===== config.mk =====
export PLATFORM = asap7
export DESIGN_NAME = cp0_unit
export DESIGN_NICKNAME = d
export VERILOG_FILES = /design/src/rtl/cp0_unit.sv
export SDC_FILE = /design/constraint.sdc
export NUM_CORES = 1
export LEC_CHECK = 0
export ABC_AREA = 1
export BUFFER_PORTS_ARGS = -buffer_cell BUFx2_ASAP7_75t_R
export CORE_ASPECT_RATIO = 0.5
export CORE_UTILIZATION = 23
export CORNER = BC
export CTS_BUF_LIST = BUFx4_ASAP7_75t_R
export DETAILED_ROUTE_END_ITERATION = 12
export SYNTH_ARGS = -nofsm -noshare
export SYNTH_HDL_FRONTEND = slang
export SYNTH_SLANG_ARGS = --single-unit

===== constraint.sdc =====
# times in ps, capacitances in fF
create_clock -name clk -period 450 [get_ports clk]
set_clock_uncertainty 15 [all_clocks]
set_input_delay 22.5 -clock clk [delete_from_list [all_inputs] [get_ports clk]]
set_output_delay 22.5 -clock clk [all_outputs]
set_load 1 [all_outputs]

===== src/rtl/cp0_unit.sv =====
// MIPS coprocessor-0 at the memory stage: SR/Cause/EPC/PRId, interrupt and
// exception arbitration, mfc0/mtc0 access and eret EXL clear.
module cp0_unit #(
  parameter logic [31:0] PRID_VAL = 32'h0000_7001
) (
  input  logic        clk,
  input  logic        rst_n,
  input  logic [4:0]  A1,
  input  logic [4:0]  A2,
  input  logic [31:0] DIn,
  input  logic        WE,
  input  logic [31:0] PC,
  input  logic        BD,
  input  logic [4:0]  ExcCode,
  input  logic [5:0]  HWInt,
  input  logic        EXLClr,
  output logic [31:0] DOut,
  output logic [31:0] EPCOut,
  output logic        Req
);

  localparam logic [4:0] REG_SR    = 5'd12;
  localparam logic [4:0] REG_CAUSE = 5'd13;
  localparam logic [4:0] REG_EPC   = 5'd14;
  localparam logic [4:0] REG_PRID  = 5'd15;

  logic [5:0]  sr_im_r;
  logic        sr_exl_r;
  logic        sr_ie_r;
  logic        cause_bd_r;
  logic [5:0]  cause_ip_r;
  logic [4:0]  cause_exc_r;
  logic [31:0] epc_r;

  logic [5:0]  sr_im_n;
  logic        sr_exl_n;
  logic        sr_ie_n;
  logic        cause_bd_n;
  logic [4:0]  cause_exc_n;
  logic [31:0] epc_n;

  logic        int_req;
  logic        exc_req;
  logic        sr_wr;
  logic        epc_wr;
  logic [31:0] epc_fault;
  logic [31:0] sr_word;
  logic [31:0] cause_word;

  // Request arbitration; EXL masks everything so handlers cannot nest.
  always_comb begin
    int_req = (|(HWInt & sr_im_r)) & sr_ie_r & ~sr_exl_r;
    exc_req = (ExcCode != 5'd0) & ~sr_exl_r;
    Req     = int_req | exc_req;
    sr_wr   = WE & (A2 == REG_SR);
    epc_wr  = WE & (A2 == REG_EPC);
  end

  // Delay-slot instructions restart at the branch; PC-4 wraps modulo 2^32.
  always_comb begin
    if (BD) begin
      epc_fault = PC - 32'd4;
    end else begin
      epc_fault = PC;
    end
    epc_fault[1:0] = 2'b00;
  end

  // Next-state for SR/Cause/EPC; a taken request overrides any mtc0 or eret.
  always_comb begin
    sr_im_n     = sr_im_r;
    sr_exl_n    = sr_exl_r;
    sr_ie_n     = sr_ie_r;
    cause_bd_n  = cause_bd_r;
    cause_exc_n = cause_exc_r;
    epc_n       = epc_r;
    if (Req) begin
      sr_exl_n   = 1'b1;
      cause_bd_n = BD;
      if (int_req) begin
        cause_exc_n = 5'd0;
      end else begin
        cause_exc_n = ExcCode;
      end
      epc_n = epc_fault;
    end else begin
      if (sr_wr) begin
        sr_im_n = DIn[15:10];
        sr_ie_n = DIn[0];
      end else begin
        sr_im_n = sr_im_r;
        sr_ie_n = sr_ie_r;
      end
      // eret beats a same-cycle mtc0 for the EXL bit only
      if (EXLClr) begin
        sr_exl_n = 1'b0;
      end else if (sr_wr) begin
        sr_exl_n = DIn[1];
      end else begin
        sr_exl_n = sr_exl_r;
      end
      if (epc_wr) begin
        epc_n = DIn;
      end else begin
        epc_n = epc_r;
      end
    end
  end

  // State registers; Cause.IP samples the interrupt lines every cycle.
  always_ff @(posedge clk or negedge rst_n) begin
    if (!rst_n) begin
      sr_im_r     <= 6'd0;
      sr_exl_r    <= 1'b0;
      sr_ie_r     <= 1'b0;
      cause_bd_r  <= 1'b0;
      cause_ip_r  <= 6'd0;
      cause_exc_r <= 5'd0;
      epc_r       <= 32'd0;
    end else begin
      sr_im_r     <= sr_im_n;
      sr_exl_r    <= sr_exl_n;
      sr_ie_r     <= sr_ie_n;
      cause_bd_r  <= cause_bd_n;
      cause_ip_r  <= HWInt;
      cause_exc_r <= cause_exc_n;
      epc_r       <= epc_n;
    end
  end

  // Architectural register views and the mfc0 read mux.
  always_comb begin
    sr_word    = {16'd0, sr_im_r, 8'd0, sr_exl_r, sr_ie_r};
    cause_word = {cause_bd_r, 15'd0, cause_ip_r, 3'd0, cause_exc_r, 2'd0};
    EPCOut     = epc_r;
    case (A1)
      REG_SR:    DOut = sr_word;
      REG_CAUSE: DOut = cause_word;
      REG_EPC:   DOut = epc_r;
      REG_PRID:  DOut = PRID_VAL;
      default:   DOut = 32'd0;
    endcase
  end

endmodule


## Word level (Yosys, flattened, before mapping)

Index checks and enable logic that the tools add are counted.

| storage, ports and cells | value |
|---|---|
| register bits after elaboration | 52 |
| input port bits | 90 |
| output and inout bits | 65 |
| logic and storage cells | 36 |

| operators by class | value |
|---|---|
| add/sub/neg operators | 1 |
| equal/unequal tests | 6 |
| multiplexer cells | 8 |
| bitwise gates (word level) | 9 |
| reduce and logical (&&, ||, !) cells | 5 |

Operators with widths:

| cell | count |
|---|---|
| $pmux 32 s4 | 1 |
| $mux 32 | 3 |
| $sub 32x3->32 const B | 1 |
| $eq 5x4->1 const B | 6 |
| $and 6x6->6 | 1 |
| $reduce_or 6->1 | 1 |
| $and 1x1->1 | 5 |
| $mux 5 | 1 |
| $reduce_bool 5->1 | 1 |
| $mux 1 | 3 |
| $reduce_bool 3->1 | 1 |
| $not 1->1 | 2 |
| $reduce_and 2->1 | 1 |
| $reduce_bool 2->1 | 1 |
| $or 1x1->1 | 1 |

## Depth between registers and ports, before layout

Gate-level depths: netlist of run 1.

| depth | value |
|---|---|
| depth in word-level cells | 7 |
| gate-level depth with buffers | 9 |
| gate-level depth less buffers | 9 |

## Least setup slack after synthesis of run 1

Ideal clock, no wire load.

| path | value |
|---|---|
| path kind | reg-to-reg |
| start | register sr_im_r[3] |
| end | register epc_r[21], in the netlist EPCOut[21] |
| library setup time | 15.1 ps |
| arrival | 186.8 ps |
| required time | 419.9 ps |
| slack | 233.2 ps |
| cell stages (with the launch flop) | 9 |
| buffers on the path | 1 |
| period minus slack after synthesis | 216.8 ps |
| path through | DFFASRHQNx1 -> INVx1 -> AOI22x1 -> NAND3x1 -> OAI21x1 -> NAND2x2 -> BUFx3 -> AOI21x1 -> OAI21x1 |

| on the way | value |
|---|---|
| longest elaborated chain between the ends | 6 |
| elaborated cells between the ends (all ways) | 7 |
| classes of those cells | mux: 1; bitwise: 4; reduce/logical: 2 |

Ends and longest elaborated chain:

| what | line | RTL |
|---|---|---|
| from (decl) | 27 | `logic [5:0] sr_im_r;` |
| from (signal assigned) | 121 | `sr_im_r <= sr_im_n;` |
| $and 6x6->6 * | 52 | `int_req = (\|(HWInt & sr_im_r)) & sr_ie_r & ~sr_exl_r;` |
| $reduce_or 6->1 * | 52 |  |
| $and 1x1->1 * (2 in series) | 52 |  |
| $or 1x1->1 * | 54 | `Req = int_req \| exc_req;` |
| $mux 32 or $reduce_bool 2->1 (tied branches) | - |  |
| to (signal assigned) | 127 | `epc_r <= epc_n;` |
| to (decl) | 33 | `logic [31:0] epc_r;` |

Mark *: on every way between the ends. The rest lies on a longest branch, timed or not.
A chain may end at the register's enable or synchronous reset.

## Worst setup path in the final report of run 1

| path | value |
|---|---|
| start | register sr_im_r[3] |
| end | output port Req |

| on the way | value |
|---|---|
| longest elaborated chain between the ends | 5 |

Ends and longest elaborated chain:

| what | line | RTL |
|---|---|---|
| $and 6x6->6 | 52 |  |
| $reduce_or 6->1 | 52 |  |
| $and 1x1->1 (2 in series) | 52 |  |
| $or 1x1->1 | 54 |  |
| to (decl) | 19 | `output logic Req` |

No other way between the ends.

==> results.cfg, run 1 <==
[routing]
dr.max_layer_used = M5
m3_length_microns = 965
ant_nets = 0
wl_microns = 1900
first_pass_iters = 4
wl_per_cell_microns = 1.97
wl_m2_microns = 637
dr_total_vias = 6022
drtIter0Drc = 152
route.m4.wl_microns = 111
drc_errors = 0
vias_per_cell = 6.25

[die]
num_rows = 43
dieHeight_microns = 13.9
start_util_pct = 23.6
die_area_sq_um = 358
die_w_microns = 25.8
num_io_pins = 155
core_area_sq_um = 275

[critical_path]
reg2regPathDepth = 8
r2r_start = sr_im_r[3]
crit_type = register to output port
rrSetupSlack_ps = 136
path_cells = INVx1 -> AOI22x1 -> NAND3x1 -> OAI21x1 -> NAND2x2 -> BUFx2
slowest_delay_ps = 79
critPathArrivalTime_ps = 293
cp_slowest_cell = NAND2x2
worst_setup_path_start_kind = register
cp_max_fo = 35
endpoint_kind = output port
timing.rr.end = sr_exl_r
required_ps = 413

[cts]
cts_buffer_depth = 2
cts_buffers = 5
cts_root_buf = BUFx4
tritoncts = built
clk_pin_slew_worst_paths_ps = 23
cts_setup_buffers = 0
clock_latency_ps = 46
cts_htree_levels = 2
clkSinkCount = 52

[power_and_ir_drop]
p_sw_share_pct = 43.9
powerDensity_nw_per_um2 = 12700
p_leak_nw = 48.3
seq_power_share_pct = 27.0
p_sw_w = 0.000510
p_comb_share_pct = 64.7
p_int_w = 0.000651
clockPowerShare_pct = 8.3
peakVddDrop_uv = 4500

[global_route]
grt_pass1_wl_microns = 2930
grt.total_usage_pct = 6.42
grt-ovfl-total = 0
grt_pass1_vias = 5955
grt_max_degree = 53

[placement]
gp_congestion = 0.555
io_buffers = 152
dp_hpwl_microns = 1470

[synthesis]
synth_flop_cell = DFFASRHQNx1
ys_ff_latch = 52
synthCells = 531
synth.cell_area_sq_um = 65.0
synth_cell_types = 29
ys_async_sr_fraction_pct = 100
ys_seq_area_share_pct = 30.3
yosysWarnings = 1
syn_avg_cell_area_sq_um = 0.122

[layout]
mostFrequentLayoutCells = BUFx2 (305), INVx1 (92), NAND2x1 (87)
final_util_pct = 33.2
final_common_cell = BUFx2
area_delta_synth_final_pct = 40.6
finalNetCount = 967
diodes = 0
drive_gt1_share_pct = 40.7

[worst_hold_path]
whs_endpoint = sr_im_r[0]
holdCritPathClass = primary input to register
worstHoldPathCells = 5
hold_start = DIn[10]

[flow_run]
cap_violations = 0

[sta]
hold_violations = 0
worst_pin_slew_ps = 224
slew_viol_final = 0
finalCritPeriodShare_pct = 73.3
setup_tns_ps = 0
relSlewSlack_pct = 30.2
rsz0062_at_grt = no
fmax_mhz = 3030
min_period_ps = 330
report.final.setup_viol = 0

[outcome]
outcome = finished clean
[kinds of logic (layout without fill, tap and decap cells)]
| logic type | count (synthesis) | count (layout) | synth area share, % |
|---|---|---|---|
| and+or+nand+nor | 238 | 238 | 37.3 |
| buffers and inverters | 113 | 409 | 8.86 |
| AOI/OAI and AO/OA | 112 | 112 | 19.7 |
| DFF | 52 | 52 | 30.3 |
| xor gates and xnor gates | 15 | 15 | 3.70 |
| other | 1 | 52 | 0.0673 |
[registers in the layout (all words and copies together) (netlist names)]
register and count:
EPCOut 32, cause_ip_r 6, sr_im_r 6, cause_exc_r 5, cause_bd_r 1, sr_exl_r 1, sr_ie_r 1
[area by class of cell]
| class | instances | area, sq um |
|---|---|---|
| fill | 1347 | 184 |
| clock inverter | 2 | 0.175 |
| clock buffer | 6 | 0.612 |
| tap | 86 | 2.51 |
| sequential | 52 | 19.7 |
| timing repair buffer | 307 | 22.5 |
| multi-input combinational | 365 | 39.5 |
| tie | 52 | 2.27 |
| inverter | 94 | 4.16 |
[worst max path at each step]
stage	from	to	slack, ps	cells past startpoint
finish	sr_im_r[3]	Req	120	6
global route	sr_im_r[3]	Req	110	6
CTS	sr_im_r[3]	Req	123	6
detailed placement	sr_im_r[3]	EPCOut[5]	146	8
global placement	sr_im_r[3]	EPCOut[5]	148	8
floorplan	sr_im_r[3]	EPCOut[21]	233	8
[metal layers]
layer	GRT usage (%)	vias to the layer above
M1	-	2340
M2	12.3	3203
M3	13.7	321
M4	1.48	158
M5	3.84	0
M6	0	0
M7	0	-
[worst max-delay path: cells and delay by family (launching register included)]
family                 cells  cell delay (ps)
AND/OR/NAND/NOR            2               93
flip-flops                 1               48
buffers and inverters      2               46
AO/OA/AOI/OAI              2               43
[power by group through the flow]
stage	Sequential [W]	Combinational [W]	Clock, W
2_1_floorplan	0.000316	0.000481	0
3_3_place_gp	0.000318	0.000617	0
3_5_place_dp	0.000320	0.000621	0
4_1_cts	0.000314	0.000749	0.0000976
5_1_grt	0.000317	0.000792	0.000102
6_report	0.000313	0.000751	0.0000965
[synthesized netlist by cell type, types with 2 or more instances]
cell type	instances	area, sq um
NAND2x1	87	7.61
AO32x1	7	0.816
NOR2x1	52	4.55
BUFx2	10	0.729
NAND3x1	40	6.42
AOI22x1	2	0.292
AO31x2	2	0.467
OAI21x1	35	4.08
INVx1	92	4.02
AOI21x1	31	3.62
AO21x1	23	2.01
AND3x1	36	3.15
AO221x1	4	0.583
OR2x2	2	0.175
AO22x1	4	0.525
DFFASRHQNx1	52	19.7
XOR2x2	5	0.802
BUFx3	7	0.612
OA21x2	4	0.408
NOR2x2	3	0.437
XNOR2x2	10	1.60
AND2x2	13	1.14
NOR3x1	4	0.642
[what timing repair did]
action                    in CTS  in global routing
hold buffers                 151                  2
hold endpoints to repair      61                  2
resized for setup              0                  0
[through the flow]
stage	setup slack, ps	cells	instance area, sq um	power (W)	hold slack (ps)
3_5_place_dp	146	803	79.4	0.000941	10.7
6_report	120	964	91.4	0.00116	1.43
5_1_grt	110	964	91.4	0.00121	0.235
2_1_floorplan	233	582	67.2	0.000796	-9.40
4_1_cts	123	962	91.2	0.00116	0.0740
3_3_place_gp	148	803	79.4	0.000936	10.3
(Power assumes the default switching activity.)
==> run 2, diff against run 1 <==
Clock period 450 ps to 300 ps, I/O delays scaled along.
==> results.cfg, run 2 (synthesis results as in run 1) <==
[die]
dieHeight_microns = 13.9
start_util_pct = 23.6
core_area_sq_um = 275
die_area_sq_um = 358
die_w_microns = 25.8
num_rows = 43
num_io_pins = 155

[critical_path]
path_buf_inv = 3
cp_max_fo = 14
worst_setup_path_start_kind = register
critPathArrivalTime_ps = 245
r2r_start = sr_exl_r
endpoint_kind = output port
cp.depth = 7
path_cells = INVx1 -> AOI22x1 -> NAND3x1 -> OAI21x1 -> NAND2x2 -> BUFx6f -> BUFx2
timing.rr.end = EPCOut[3]
required_ps = 270
crit_type = register to output port
reg2regPathDepth = 10
cp_slowest_cell = DFFASRHQNx1
rrSetupSlack_ps = 36
slowest_delay_ps = 48
crit_family = buffers and inverters

[layout]
final_util_pct = 34.3
largest_register_ffs = 32
diodes = 0
area_delta_synth_final_pct = 45.4
finalNetCount = 1007
mostFrequentLayoutCells = BUFx2 (339), INVx1 (92), NAND2x1 (87)
nFillCells = 1341
fin_cells = 1004
multi_input_area_sq_um = 39.5
drive_gt1_share_pct = 43.2
regArea_sq_um = 19.7
final_common_cell = BUFx2

[outcome]
outcome = finished with violations
violations = negative hold slack

[routing]
drtIter0Drc = 104
m3_length_microns = 984
ant_nets = 0
first_pass_iters = 4
vias_per_cell = 6.20
wl_m2_microns = 609
drc_errors = 0
wl_microns = 1900
dr_total_vias = 6222
route.m4.wl_microns = 141
dr.max_layer_used = M6
wl_per_cell_microns = 1.89

[cts]
cts_htree_levels = 2
clk_pin_slew_worst_paths_ps = 23
cts_setup_buffers = 0
clock_latency_ps = 45
clkSinkCount = 52
tritoncts = built
cts_root_buf = BUFx4
cts_buffer_depth = 2
cts_buffers = 5
hold_buffers = 164
ctsResizeCount = 0

[placement]
dp_hpwl_microns = 1490
place_inst = 809
gp_congestion = 0.558
io_buffers = 152

[sta]
report.final.setup_viol = 0
relSlewSlack_pct = 34.6
fmax_mhz = 3630
hold_violations = 3
setup_tns_ps = 0
finalCritPeriodShare_pct = 91.7
slew_viol_final = 0
min_period_ps = 275
whs_ps = -6.38
rsz0062_at_grt = no
worst_pin_slew_ps = 209

[global_route]
grt.total_usage_pct = 6.42
grt_pass1_wl_microns = 2920
grt_pass1_vias = 5933
grt_max_degree = 51
grt-ovfl-total = 0

[power_and_ir_drop]
peakVddDrop_uv = 5130
power.total_w = 0.00178
p_leak_nw = 50.7
powerDensity_nw_per_um2 = 18800

[flow_run]
cap_violations = 0

[worst_hold_path]
holdCritPathClass = primary input to asynchronous set/reset pin
## run 2: cell types whose count changed in the layout (fill, tap and decap cells not counted), sizes merged
cell,delta
BUF,+40
## run 2: cell type report
cell class                 count  area share, %
clock inverter                 2          0.201
sequential                    52           20.9
timing repair buffer         347           27.1
multi-input combinational    365           41.8
clock buffer                   6          0.648
tie                           52           2.41
inverter                      94           4.40
tap                           86           2.65
## run 2: metal layers
metal / track usage, % / up-vias
M1: - / 2420
M2: 12.1 / 3250
M3: 13.8 / 386
M4: 1.54 / 164
M5: 3.86 / 2
M6: 0 / 0
M7: 0 / -
## run 2: how the worst max path moves through the flow
stage | from | to | slack, ps
2_1_floorplan | sr_im_r[3] | EPCOut[21] | 83
3_3_place_gp | sr_exl_r | EPCOut[23] | 60
3_5_place_dp | sr_exl_r | EPCOut[23] | 58
4_1_cts | sr_im_r[3] | Req | 28
5_1_grt | sr_im_r[3] | Req | 17
6_report | sr_im_r[3] | Req | 25
## run 2: tightest hold or removal path, delay by kind of cell
kind                   cells  cell delay (ps)
buffers and inverters      3               70
## run 2: metrics by stage
step	setup slack, ps	hold WS (ps)	area [sq um]
final	24.8	-6.38	94.5
after global routing	16.8	0.0308	94.5
after CTS	28.0	-22.7	92.8
after detailed placement	57.6	2.79	80.1
after global placement	59.7	2.62	80.1
after floorplan	83.2	-16.9	67.2
## run 2: power breakdown
group	internal (W)	switching, W
clock	0.0000533	0.0000926
combinational	0.000518	0.000642
sequential	0.000425	0.0000452
total	0.000997	0.000780
==> run 3, diff against run 2 <==
Settings changed: BUFFER_PORTS_ARGS -buffer_cell BUFx2_ASAP7_75t_R to default, DONT_BUFFER_PORTS from default to 1.
==> results.cfg, run 3 (synthesis results as in run 1) <==
[critical_path]
crit_type = register to register
endpoint_kind = register
critPathArrivalTime_ps = 319
cp_slowest_cell = DFFASRHQNx1
required_ps = 319
crit_family = buffers and inverters
cp_max_fo = 42
path_buf_inv = 6
slowest_delay_ps = 47
cpMostUsedCell = BUFx2
path_cells = INVx1 -> AO21x1 -> INVx2 -> AOI21x1 -> BUFx6f -> AOI21x1 -> BUFx2 -> OAI21x1 -> BUFx2 -> BUFx2
worst_setup_path_start_kind = register

[cts]
clk_pin_slew_worst_paths_ps = 22
clkSinkCount = 52
cts_buffers = 5
cts_setup_buffers = 0
tritoncts = built
cts_htree_levels = 2
cts_root_buf = BUFx4
cts_buffer_depth = 2
clock_latency_ps = 45

[routing]
drc_errors = 0
ant_nets = 0
drtIter0Drc = 70
dr_total_vias = 5923
vias_per_cell = 6.38
first_pass_iters = 3
wl_per_cell_microns = 2.11
wl_microns = 1960

[global_route]
grt.total_usage_pct = 6.14
grt_pass1_wl_microns = 2770
grt-ovfl-total = 0
grt_max_degree = 50
grt_pass1_vias = 5306

[flow_run]
cap_violations = 0

[sta]
finalCritPeriodShare_pct = 100
fmax_mhz = 3330
report.final.setup_viol = 1
min_period_ps = 300
relSlewSlack_pct = 41.6
rsz0062_at_grt = no
worst_pin_slew_ps = 187
slew_viol_final = 0
whs_ps = -0.297
setup_tns_ps = -0.398
hold_violations = 1
setup_ws_ps = -0.398

[die]
die_w_microns = 25.8
die_area_sq_um = 358
start_util_pct = 23.6
num_rows = 43
dieHeight_microns = 13.9
num_io_pins = 155
core_area_sq_um = 275

[placement]
gp_congestion = 0.542
io_buffers = 0
pre_cts_ws_ps = 56.5
postPlaceCellArea_sq_um = 68.8
dp_hpwl_microns = 1420

[layout]
mostFrequentLayoutCells = BUFx2 (265), INVx1 (92), NAND2x1 (87)
largest_register_ffs = 32
drive_gt1_share_pct = 38.2
nFillCells = 1258
finalNetCount = 932
final_cell_area_sq_um = 88.9
final_common_cell = BUFx2
diodes = 0
area_delta_synth_final_pct = 36.8
final_util_pct = 32.3
regArea_sq_um = 19.7
multi_input_area_sq_um = 39.5

[outcome]
violations = negative hold slack, negative setup slack
outcome = finished with violations

[worst_hold_path]
holdCritPathClass = primary input to register

[power_and_ir_drop]
powerDensity_nw_per_um2 = 20700
peakVddDrop_uv = 7610
p_leak_nw = 47.8
==> run 3: metrics by stage <==
| stage | cells | total power (W) | hold slack [ps] |
|---|---|---|---|
| floorplan | 582 | 0.00119 | -16.9 |
| global placement | 656 | 0.00127 | -15.7 |
| detailed placement | 656 | 0.00128 | -15.8 |
| CTS | 799 | 0.00167 | -49.8 |
| global route | 929 | 0.00191 | -0.600 |
| finish | 929 | 0.00184 | -0.297 |
==> run 3: per-layer routing <==
| layer | vias up | wire (microns) | part of all wire [%] | global-route usage, % |
|---|---|---|---|---|
| M2 | 3104 | 626 | 32 | 11.2 |
| M6 | 0 | 0 | 0 | 0 |
| M4 | 167 | 150 | 7.6 | 1.96 |
| M5 | 0 | 191 | 9.7 | 4.21 |
| M3 | 382 | 994 | 51 | 12.8 |
| M1 | 2270 | - | - | - |
| M7 | - | 0 | 0 | 0 |
==> run 3: layout make-up <==
type                       count  share of cell area, %
tap                           86                   2.82
inverter                      94                   4.67
timing repair buffer         272                   22.6
multi-input combinational    365                   44.4
sequential                    52                   22.2
tie                           52                   2.56
clock inverter                 3                  0.246
clock buffer                   5                  0.574
==> run 3: final timing paths <==
path / from / endpoint / slack (ps) / cells after the start
min in group asynchronous: rst_n / EPCOut[23] / 5 / 3
setup reg to reg: sr_exl_r / EPCOut[21] / -0.4 / 10
setup / recovery: sr_exl_r / EPCOut[21] / -0.4 / 10
max in group asynchronous: rst_n / EPCOut[22] / 207 / 4
hold / removal: PC[5] / EPCOut[5] / -0.3 / 7
hold reg to reg: sr_im_r[3] / sr_im_r[3] / 25 / 1
==> run 3: power breakdown <==
| part | internal (W) | switching [W] | total (W) |
|---|---|---|---|
| Clock | 0.0000459 | 0.0000908 | 0.000137 |
| Sequential | 0.000425 | 0.0000454 | 0.000471 |
| Combinational | 0.000574 | 0.000659 | 0.00123 |
| Total | 0.00105 | 0.000795 | 0.00184 |
==> run 3: timing repair <==
action,4_1_cts,5_1_grt
gates resized for setup,0,0
hold buffers,135,130
endpoints found under the hold margin,104,42
==> run 3: worst min-delay path, cell delays in order <==
cell and delay [ps]:
OAI21x1 3, AND2x2 13, NAND2x1 6, NAND2x1 6
BUFx2 12, NAND2x1 5, BUFx2 13
